[config.mk]
export PLATFORM = asap7
export DESIGN_NAME = pipe_hazard_ctrl
export DESIGN_NICKNAME = d
export VERILOG_FILES = /design/src/rtl/pipe_hazard_ctrl.sv
export SDC_FILE = /design/constraint.sdc
export NUM_CORES = 1
export LEC_CHECK = 0
export ABC_AREA = 1
export BUFFER_PORTS_ARGS = -buffer_cell BUFx4_ASAP7_75t_R
export CAP_MARGIN = 20
export CELL_PAD_IN_SITES_DETAIL_PLACEMENT = 1
export CELL_PAD_IN_SITES_GLOBAL_PLACEMENT = 1
export CORE_MARGIN = 1
export CORE_UTILIZATION = 45
export CORNER = BC
export DETAILED_ROUTE_END_ITERATION = 7
export PLACE_DENSITY_LB_ADDON = 0.1
export SKIP_LAST_GASP = 1
export SYNTH_ARGS = -nofsm -noshare
export SYNTH_HDL_FRONTEND = slang
export SYNTH_SLANG_ARGS = --single-unit
[constraint.sdc]
# times in ps, capacitances in fF
create_clock -name clock -period 442 [get_ports clock]
set_input_delay 44.2 -clock clock [delete_from_list [all_inputs] [get_ports clock]]
set_output_delay 44.2 -clock clock [all_outputs]
set_load 1 [all_outputs]
[src/rtl/pipe_hazard_ctrl.sv]
// Hazard/stall controller for a 5-stage pipeline: drives PC hold and the
// pause/bubble controls of IF/ID, ID/EX, EX/MEM, MEM/WB, with a memory-wait timeout.
module pipe_hazard_ctrl #(
    parameter int MEM_TIMEOUT = 16,
    parameter int CNT_W       = 32
) (
    input  logic             clock,
    input  logic             resetn,
    input  logic [4:0]       id_rs1,
    input  logic [4:0]       id_rs2,
    input  logic             id_rs1_used,
    input  logic             id_rs2_used,
    input  logic [4:0]       ex_rd,
    input  logic             ex_is_load,
    input  logic             ex_redirect,
    input  logic             fetch_valid,
    input  logic             mem_req,
    input  logic             mem_ready,
    output logic             pc_pause,
    output logic             if_id_pause,
    output logic             if_id_bubble,
    output logic             id_ex_pause,
    output logic             id_ex_bubble,
    output logic             ex_mem_pause,
    output logic             ex_mem_bubble,
    output logic             mem_wb_pause,
    output logic             mem_wb_bubble,
    output logic [1:0]       state,
    output logic             mem_fault,
    output logic [CNT_W-1:0] stall_cycles,
    output logic [CNT_W-1:0] flush_count
);

    localparam int WC_W = $clog2(MEM_TIMEOUT + 1);

    typedef enum logic [1:0] {
        RUN      = 2'd0,
        MEM_WAIT = 2'd1,
        FAULT    = 2'd2
    } state_t;

    state_t            state_q, state_d;
    logic [WC_W-1:0]   wait_cnt_q, wait_cnt_d;
    logic              memstall, loaduse, redirect_apply;

    assign memstall = mem_req & ~mem_ready;
    assign loaduse  = ex_is_load & (ex_rd != 5'd0) &
                      ((id_rs1_used & (id_rs1 == ex_rd)) | (id_rs2_used & (id_rs2 == ex_rd)));

    // Controls in priority order; reset and FAULT freeze every register.
    always_comb begin
        pc_pause       = 1'b0;
        if_id_pause    = 1'b0;
        if_id_bubble   = 1'b0;
        id_ex_pause    = 1'b0;
        id_ex_bubble   = 1'b0;
        ex_mem_pause   = 1'b0;
        ex_mem_bubble  = 1'b0;
        mem_wb_pause   = 1'b0;
        mem_wb_bubble  = 1'b0;
        redirect_apply = 1'b0;
        if (!resetn || state_q == FAULT) begin
            pc_pause     = 1'b1;
            if_id_pause  = 1'b1;
            id_ex_pause  = 1'b1;
            ex_mem_pause = 1'b1;
            mem_wb_pause = 1'b1;
        end else if (memstall) begin
            pc_pause      = 1'b1;
            if_id_pause   = 1'b1;
            id_ex_pause   = 1'b1;
            ex_mem_pause  = 1'b1;
            mem_wb_bubble = 1'b1;
        end else if (ex_redirect) begin
            if_id_bubble   = 1'b1;
            id_ex_bubble   = 1'b1;
            redirect_apply = 1'b1;
        end else if (loaduse) begin
            pc_pause     = 1'b1;
            if_id_pause  = 1'b1;
            id_ex_bubble = 1'b1;
        end else if (!fetch_valid) begin
            pc_pause     = 1'b1;
            if_id_bubble = 1'b1;
        end
    end

    // wait_cnt holds the number of consecutive stalled cycles already closed.
    always_comb begin
        state_d    = state_q;
        wait_cnt_d = wait_cnt_q;
        if (state_q != FAULT) begin
            if (memstall) begin
                wait_cnt_d = wait_cnt_q + 1'b1;
                state_d    = (wait_cnt_q == WC_W'(MEM_TIMEOUT - 1)) ? FAULT : MEM_WAIT;
            end else begin
                wait_cnt_d = '0;
                state_d    = RUN;
            end
        end
    end

    always_ff @(posedge clock or negedge resetn) begin
        if (!resetn) begin
            state_q      <= RUN;
            wait_cnt_q   <= '0;
            stall_cycles <= '0;
            flush_count  <= '0;
        end else begin
            state_q    <= state_d;
            wait_cnt_q <= wait_cnt_d;
            if (state_q != FAULT) begin
                if (pc_pause && stall_cycles != '1)
                    stall_cycles <= stall_cycles + 1'b1;
                if (redirect_apply && flush_count != '1)
                    flush_count <= flush_count + 1'b1;
            end
        end
    end

    assign state     = state_q;
    assign mem_fault = (state_q == FAULT);

endmodule
==> results.toml, run 1 <==
[outcome]
status = "finished, final reports clean"

[power_and_ir_drop]
power_frac_clock_pct = 20.4
p_leak_nw = 54.0
peakVddDrop_v = 0.00186
pwr-share-comb_pct = 42.6
total_power_mw = 0.758
seqPwrFrac_pct = 37.0
p_int_mw = 0.461
power.density_nw_per_um2 = 8020
switchingPower_mw = 0.297
swShare_pct = 39.2

[yosys]
yosys.area.top_type = "DFFASRHQNx1"
syn_area_per_cell_sq_um = 0.140
yosysWarnings = 1
synth_top_area_share_pct = 34.3
synth-seq-area-share_pct = 34.3
synth-seq-cells = 71
synthFlopType = "DFFASRHQNx1"
synth_area_leaders = "DFFASRHQNx1 34%, NAND2x2 8.0%, NAND3x1 7.8%"
synth_cells = 559
syn-cell-area_sq_um = 78.5
synth_cell_types = 36
ys_async_sr_fraction_pct = 100
synth.most_common_cell = "INVx1"
synth_common_cells = "80 x INVx1, 71 x DFFASRHQNx1, 62 x NOR2x1, 59 x NAND2x1, 43 x NAND2x2"

[floorplanning]
start_util_pct = 46.0
rows = 48
die_w_um = 15.2
die_h_um = 15.2
dieArea_sq_um = 231
ios = 100
core_area_sq_um = 171

[global_routing]
grt_pass1_wl_mm = 2.52
grt_max_degree = 48
track_usage_pct = 8.46
gr-total-overflow = 0
grt_pass1_vias = 5318

[critical_path]
arrival_ps = 267
worstReg2RegStart = "flush_count[2]"
crit_path_start_kind = "register"
cp.required_ps = 398
worstPathMaxFanout = 32
rr_worst_depth = 9
end_kind = "output pin"
r2r_end = "flush_count[1]"
worstSetupPathType = "register to output pin"
r2r_slack_ps = 139

[sta]
setup_viol_count_final = 0
hold_violations = 0
slew_headroom_pct = 55.2
fin_skew_ps = 3.08
worst_pin_slew_ps = 143
min_period_ps = 311
drv_slew = 0
setup_tns_ps = 0
rsz0062_at_grt = "no"
finalCritPeriodShare_pct = 70.4
max_freq_mhz = 3210

[route]
drtAntennaViolNets = 0
wirelength_mm = 1.54
first_pass_iters = 4
drc = 0
drt-initial-drc-count = 76
wire_per_inst_um = 1.86
via_count = 5133
via_per_inst = 6.21

[clocking]
insertion_delay_ps = 47
numCtsBuffers = 9
cts_tree = "built"
h-tree-depth = 3
postCtsResizedCells = 0
postCtsSetupRepairBufs = 0
cts.path.max_buffers = 2
cts.clk_slew.worst_paths_ps = 17
cts.sinks = 71
hold_buffers = 0
clock-root-buffer = "BUFx4"

[layout]
nNetsFinal = 753
area_delta_synth_final_pct = 20.5
final_cell_area_sq_um = 94.6
drive_gt1_share_pct = 35.0
antennaDiodeCount = 0

[worst_hold_path]
hold_path.class = "input port to asynchronous set/reset pin"

[placement]
detailed_place.area_sq_um = 93.2
globalplace.congestion = 0.553
dpl.hpwl_mm = 1.23
portBuffers = 98

[flow_run]
maxCapViolCount = 0
stage by stage:
step                      setup slack (ps)  cells  util, %  hold WS (ps)
after CTS                              131    827     55.4          2.81
final                                  131    827     55.4          1.88
after detailed placement               142    814     54.6          40.1
after global routing                   119    827     55.4         0.161
after global placement                 144    814     54.6          39.2
after floorplan                        207    629        -          27.3
worst max path at each step:
stage,slack (ps),to,startpoint
3_3_place_gp,144,flush_count[1],flush_count[2]
5_1_grt,119,pc_pause,state[1]
4_1_cts,131,pc_pause,state[1]
2_1_floorplan,207,stall_cycles[26],stall_cycles[0]
6_report,131,pc_pause,state[1]
3_5_place_dp,142,stall_cycles[18],ex_rd[1]
placed cells by master (no fill, tap or decap), types with 4 or more instances in the layout:
cell,n
BUFx3,4
NAND2x2,43
AOI22x1,8
AOI21x1,26
AO21x1,6
INVx3,8
OA21x2,7
NAND2x1,59
NAND3x1,38
DFFASRHQNx1,71
NOR2x1,62
INVx2,5
XNOR2x2,5
OAI21x1,13
AND3x1,23
NOR3x1,8
INVx1,80
TIEHIx1,71
AND2x2,18
NOR2x2,10
BUFx4,107
XOR2x2,37
final cells by class:
type / count / area [sq um]
fill: 1233 / 76.2
multi-input combinational: 379 / 45.3
sequential: 71 / 26.9
timing repair buffer: 104 / 10.6
inverter: 92 / 4.30
tie: 72 / 3.15
tap: 96 / 2.80
clock buffer: 12 / 1.34
clock inverter: 1 / 0.0729
metal layers:
layer,GRT usage [%],wire (um),up-vias
M7,0,0,-
M6,0,0,0
M5,2.38,45,0
M4,3.23,129,54
M3,17.5,771,226
M2,18.2,594,2858
M1,-,-,1995
cell families (layout without fill, tap and decap cells):
family          count (synthesis)  after routing  share of synthesized area, %
flops                          71             71                          34.3
xor+xnor                       42             42                          8.58
compound gates                 63             63                          9.45
buf+inv                       107            209                          7.84
simple gates                  274            274                          39.7
other cells                     2             72                         0.111
state kept, by name, summed over array words and instances, names as in the netlist:
register,count
flush_count,32
stall_cycles,32
state,2
wait_cnt_q,5
worst max-delay path: stages, from the launching register on:
cell	delay, ps
DFFASRHQNx1	46
INVx3	11
NAND2x2	19
NAND2x2	19
NOR2x2	14
AND2x4	23
AOI21x1	13
BUFx6f	30
BUFx4	31
power by group through the flow:
stage | combinational (mW) | sequential (mW) | clock (mW)
final | 0.323 | 0.280 | 0.155
after global routing | 0.339 | 0.284 | 0.166
after CTS | 0.327 | 0.281 | 0.158
after detailed placement | 0.326 | 0.286 | 0
after global placement | 0.322 | 0.284 | 0
after floorplan | 0.227 | 0.281 | 0
(Power assumes the default switching activity.)
==> run 2: changes to the inputs <==
- clock period: 442 -> 290 ps (I/O delays scaled with it)
==> results.toml, run 2 (synthesis gave the netlist of run 1 again) <==
[outcome]
status = "finished, final reports clean"

[power_and_ir_drop]
peakVddDrop_v = 0.00335
power.density_nw_per_um2 = 12800
p_leak_nw = 55.4

[layout]
final_util_pct = 56.1
final_cell_mix = "107 x BUFx4, 80 x INVx1, 71 x DFFASRHQNx1, 71 x TIEHIx1, 62 x NOR2x1"
nNetsFinal = 759
antennaDiodeCount = 0
drive_gt1_share_pct = 35.8
area_delta_synth_final_pct = 22.1
layoutNonFillerInstCount = 836
reg_top3 = "flush_count x32, stall_cycles x32, wait_cnt_q x5"
mostFrequentLayoutCell = "BUFx4"
n_fill_cell = 1198

[clocking]
insertion_delay_ps = 48
cts.sinks = 71
clock-root-buffer = "BUFx4"
cts.clk_slew.worst_paths_ps = 19
h-tree-depth = 3
cts_tree = "built"
postCtsResizedCells = 0
postCtsSetupRepairBufs = 0
cts.path.max_buffers = 2
numCtsBuffers = 9
hold_buffers = 0

[sta]
setup_tns_ps = 0
finalWorstSetupSlack_ps = 25.6
max_freq_mhz = 3780
hold_violations = 0
fin_skew_ps = 3.52
holdWs_ps = 4.12
drv_slew = 0
min_period_ps = 264
setup_viol_count_final = 0
worst_pin_slew_ps = 106
rsz0062_at_grt = "no"
slew_headroom_pct = 66.9
finalCritPeriodShare_pct = 91.2

[critical_path]
arrival_ps = 297
path_buf_inv = 1
worst_path_max_delay_cell = "DFFASRHQNx1"
crit_family = "simple AND/OR/NAND/NOR gates"
crit_path_start_kind = "register"
worstReg2RegStart = "flush_count[2]"
worstSetupPathType = "register to register"
cp.required_ps = 323
end_kind = "register"
cpPeakStageDelay_ps = 54
r2r_slack_ps = 26
path_cells = "NOR2x2, NAND3x2, NOR3x2, NAND2x2, NOR2x2, AOI21x1, BUFx3, NAND2x1, AOI22x1"
r2r_end = "flush_count[3]"
crit_top_cell = "NOR2x2"
rr_worst_depth = 9
worstPathMaxFanout = 8

[route]
via_count = 5152
drt-initial-drc-count = 96
first_pass_iters = 4
drc = 0
wirelength_mm = 1.53
drtAntennaViolNets = 0
wire_per_inst_um = 1.83
via_per_inst = 6.16

[placement]
portBuffers = 98
dpl.hpwl_mm = 1.23
place_inst = 820
globalplace.congestion = 0.573
dp_slack_ps = 31.1

[floorplanning]
core_area_sq_um = 171
ios = 100
dieArea_sq_um = 231
start_util_pct = 46.0
die_w_um = 15.2
die_h_um = 15.2
rows = 48

[global_routing]
gr-total-overflow = 0
grt_pass1_wl_mm = 2.50
grt_max_degree = 72
track_usage_pct = 8.41
grt_pass1_vias = 5129

[flow_run]
maxCapViolCount = 0

[worst_hold_path]
hold_path.class = "input port to asynchronous set/reset pin"
## run 2: cell types whose count changed in the layout (fill, tap and decap cells not counted)
cell	delta
BUFx3	+4
BUFx6f	+2
BUFx12	+2
BUFx8	+1
## run 2: per-layer routing
layer / GRT usage (%) / routed length [um] / vias up
M7: 0 / 0 / -
M3: 16.7 / 738 / 199
M1: - / - / 2010
M6: 0 / 0 / 0
M2: 18.5 / 617 / 2888
M4: 3.35 / 122 / 55
M5: 2.66 / 48 / 0
## run 2: how the worst max path moves through the flow
stage	cells past startpoint	endpoint	start	slack [ps]
floorplan	10	stall_cycles[26]	stall_cycles[0]	55
global placement	9	flush_count[2]	flush_count[2]	37
detailed placement	9	flush_count[3]	flush_count[1]	31
CTS	9	flush_count[3]	flush_count[2]	27
global route	9	flush_count[3]	flush_count[1]	15
finish	9	flush_count[3]	flush_count[2]	26
## run 2: worst register-to-register path: stages (launching register included)
cell and delay (ps):
DFFASRHQNx1 54, NOR2x2 19, NAND3x2 22, NOR3x2 24, NAND2x2 24, NOR2x2 17
AOI21x1 35, BUFx3 34, NAND2x1 11, AOI22x1 11
## run 2: cell type report
type	instances	area [sq um]	share of cell area, %
multi-input cells	379	45.3	47.3
flip-flops and latches	71	26.9	28.1
repair buffers	110	11.3	11.8
inverters	92	4.30	4.49
tie cells	72	3.15	3.29
well taps	96	2.80	2.92
clock buffers	15	1.98	2.07
clock inverters	1	0.0729	0.0761
## run 2: stage by stage
step,instance area [sq um],total power [mW]
2_1_floorplan,81.6,0.774
3_3_place_gp,93.8,0.926
3_5_place_dp,93.8,0.934
4_1_cts,95.8,1.24
5_1_grt,95.8,1.27
6_report,95.8,1.22
## run 2: power by group
part	internal, mW	total, mW	switching (mW)
Clock	0.172	0.305	0.132
Combinational	0.240	0.493	0.253
Sequential	0.352	0.427	0.0745
==> run 3: changes to the inputs <==
--- a/constraint.sdc
+++ b/constraint.sdc
@@ -4,2 +4,2 @@
 set_output_delay 29 -clock clock [all_outputs]
-set_load 1 [all_outputs]
+set_load 5 [all_outputs]
==> results.toml, run 3 (synthesis gave the netlist of run 1 again) <==
[outcome]
status = "complete, but fails checks"
violations = "negative hold slack"

[floorplanning]
ios = 100
dieArea_sq_um = 231
die_w_um = 15.2
die_h_um = 15.2
rows = 48
start_util_pct = 46.0
core_area_sq_um = 171

[clocking]
cts.clk_slew.worst_paths_ps = 19
postCtsSetupRepairBufs = 0
h-tree-depth = 3
clock-root-buffer = "BUFx4"
cts.path.max_buffers = 2
cts_tree = "built"
cts.sinks = 71
postCtsResizedCells = 0
numCtsBuffers = 9
hold_buffers = 0
insertion_delay_ps = 49

[global_routing]
grt_pass1_wl_mm = 2.52
gr-total-overflow = 0
grt_max_degree = 72
track_usage_pct = 8.50
grt_pass1_vias = 5225

[critical_path]
rr_worst_depth = 10
arrival_ps = 300
worstReg2RegStart = "stall_cycles[7]"
worst_path_max_delay_cell = "DFFASRHQNx1"
crit_path_start_kind = "register"
r2r_end = "stall_cycles[14]"
r2r_slack_ps = 35
cpPeakStageDelay_ps = 55
cp-endpoint = "stall_cycles[14]"
cp.required_ps = 334
worstSetupPathType = "register to register"
path_cells = "NOR2x1, NAND3x1, NOR2x2, NAND3x2, NOR2x2, AOI21x1, OAI21x1, BUFx6f, NAND2x2, NAND2x2"
startpoint = "stall_cycles[7]"
worstPathMaxFanout = 24
end_kind = "register"

[layout]
n_fill_cell = 1202
drive_gt1_share_pct = 35.5
reg_top3 = "flush_count x32, stall_cycles x32, wait_cnt_q x5"
final_cell_mix = "107 x BUFx4, 80 x INVx1, 71 x DFFASRHQNx1, 71 x TIEHIx1, 62 x NOR2x1"
multi_input_area_sq_um = 45.3
nNetsFinal = 756
area_delta_synth_final_pct = 21.3
final_util_pct = 55.7
seq_area_sq_um = 26.9
antennaDiodeCount = 0
mostFrequentLayoutCell = "BUFx4"

[sta]
rsz0062_at_grt = "no"
drv_slew = 0
hold_violations = 2
fin_skew_ps = 3.48
finalCritPeriodShare_pct = 88.1
min_period_ps = 255
setup_viol_count_final = 0
max_freq_mhz = 3910
setup_tns_ps = 0
slew_headroom_pct = 56.3
worst_pin_slew_ps = 140
holdWs_ps = -2.65

[route]
via_per_inst = 6.16
wirelength_mm = 1.53
first_pass_iters = 4
drtAntennaViolNets = 0
drt-initial-drc-count = 92
via_count = 5134
drc = 0
wire_per_inst_um = 1.84

[placement]
dpl.hpwl_mm = 1.22
portBuffers = 98
globalplace.congestion = 0.573

[power_and_ir_drop]
power.density_nw_per_um2 = 13300
peakVddDrop_v = 0.00337
p_leak_nw = 54.7

[flow_run]
maxCapViolCount = 0

[worst_hold_path]
hold_path.class = "input port to asynchronous set/reset pin"
==> run 3: cell count changes in the layout (fill, tap and decap cells not counted) <==
cell	before	now
INVx5	0	2
INVx3	8	10
BUFx3	8	5
BUFx8	3	0
BUFx12	2	1
INVx4	0	1
BUFx2	1	0
==> run 3: report_power, final <==
group	internal, mW	switching, mW	leakage, nW	total (mW)
Combinational	0.241	0.342	45.7	0.583
Clock	0.110	0.150	1.29	0.260
Sequential	0.352	0.0731	7.75	0.425
Total	0.703	0.566	54.7	1.27
==> run 3: through the flow <==
step	setup slack, ps	instance area, sq um	hold WS (ps)	total power, mW	cells
after CTS	36.2	95.2	7.29	1.28	833
after floorplan	53.5	81.6	12.1	0.865	629
final	34.5	95.2	-2.65	1.27	833
after global placement	41.0	93.5	39.2	1.02	817
after detailed placement	37.6	93.5	40.0	1.02	817
after global routing	25.1	95.2	5.22	1.32	833
==> run 3: worst min-delay path by stage <==
stage	slack (ps)	endpoint
floorplan	12	flush_count[0]
global placement	39	flush_count[10]
detailed placement	40	flush_count[10]
CTS	7	stall_cycles[15]
global route	5	stall_cycles[14]
finish	-3	stall_cycles[14]
==> run 3: critical path: cells and delay by family (launching register included) <==
family	cells	cell delay [ps]
flip-flops	1	55
AO/OA/AOI/OAI	2	30
buffers and inverters	1	35
AND/OR/NAND/NOR	7	117
==> run 3: routing by layer <==
metal / vias up / track usage [%] / share of wire (%) / wire (um)
M7: - / 0 / 0 / 0
M6: 0 / 0 / 0 / 0
M5: 0 / 2.18 / 2.8 / 43
M4: 55 / 4.04 / 9.0 / 137
M3: 202 / 16.9 / 48 / 733
M2: 2873 / 18.6 / 40 / 615
M1: 2004 / - / - / -
==> run 3: cell type report <==
type | count | share of cell area, %
multi-input cells | 379 | 47.6
flip-flops and latches | 71 | 28.3
repair buffers | 107 | 11.6
inverters | 92 | 4.52
tie cells | 72 | 3.31
well taps | 96 | 2.94
clock buffers | 10 | 1.21
clock inverters | 6 | 0.536
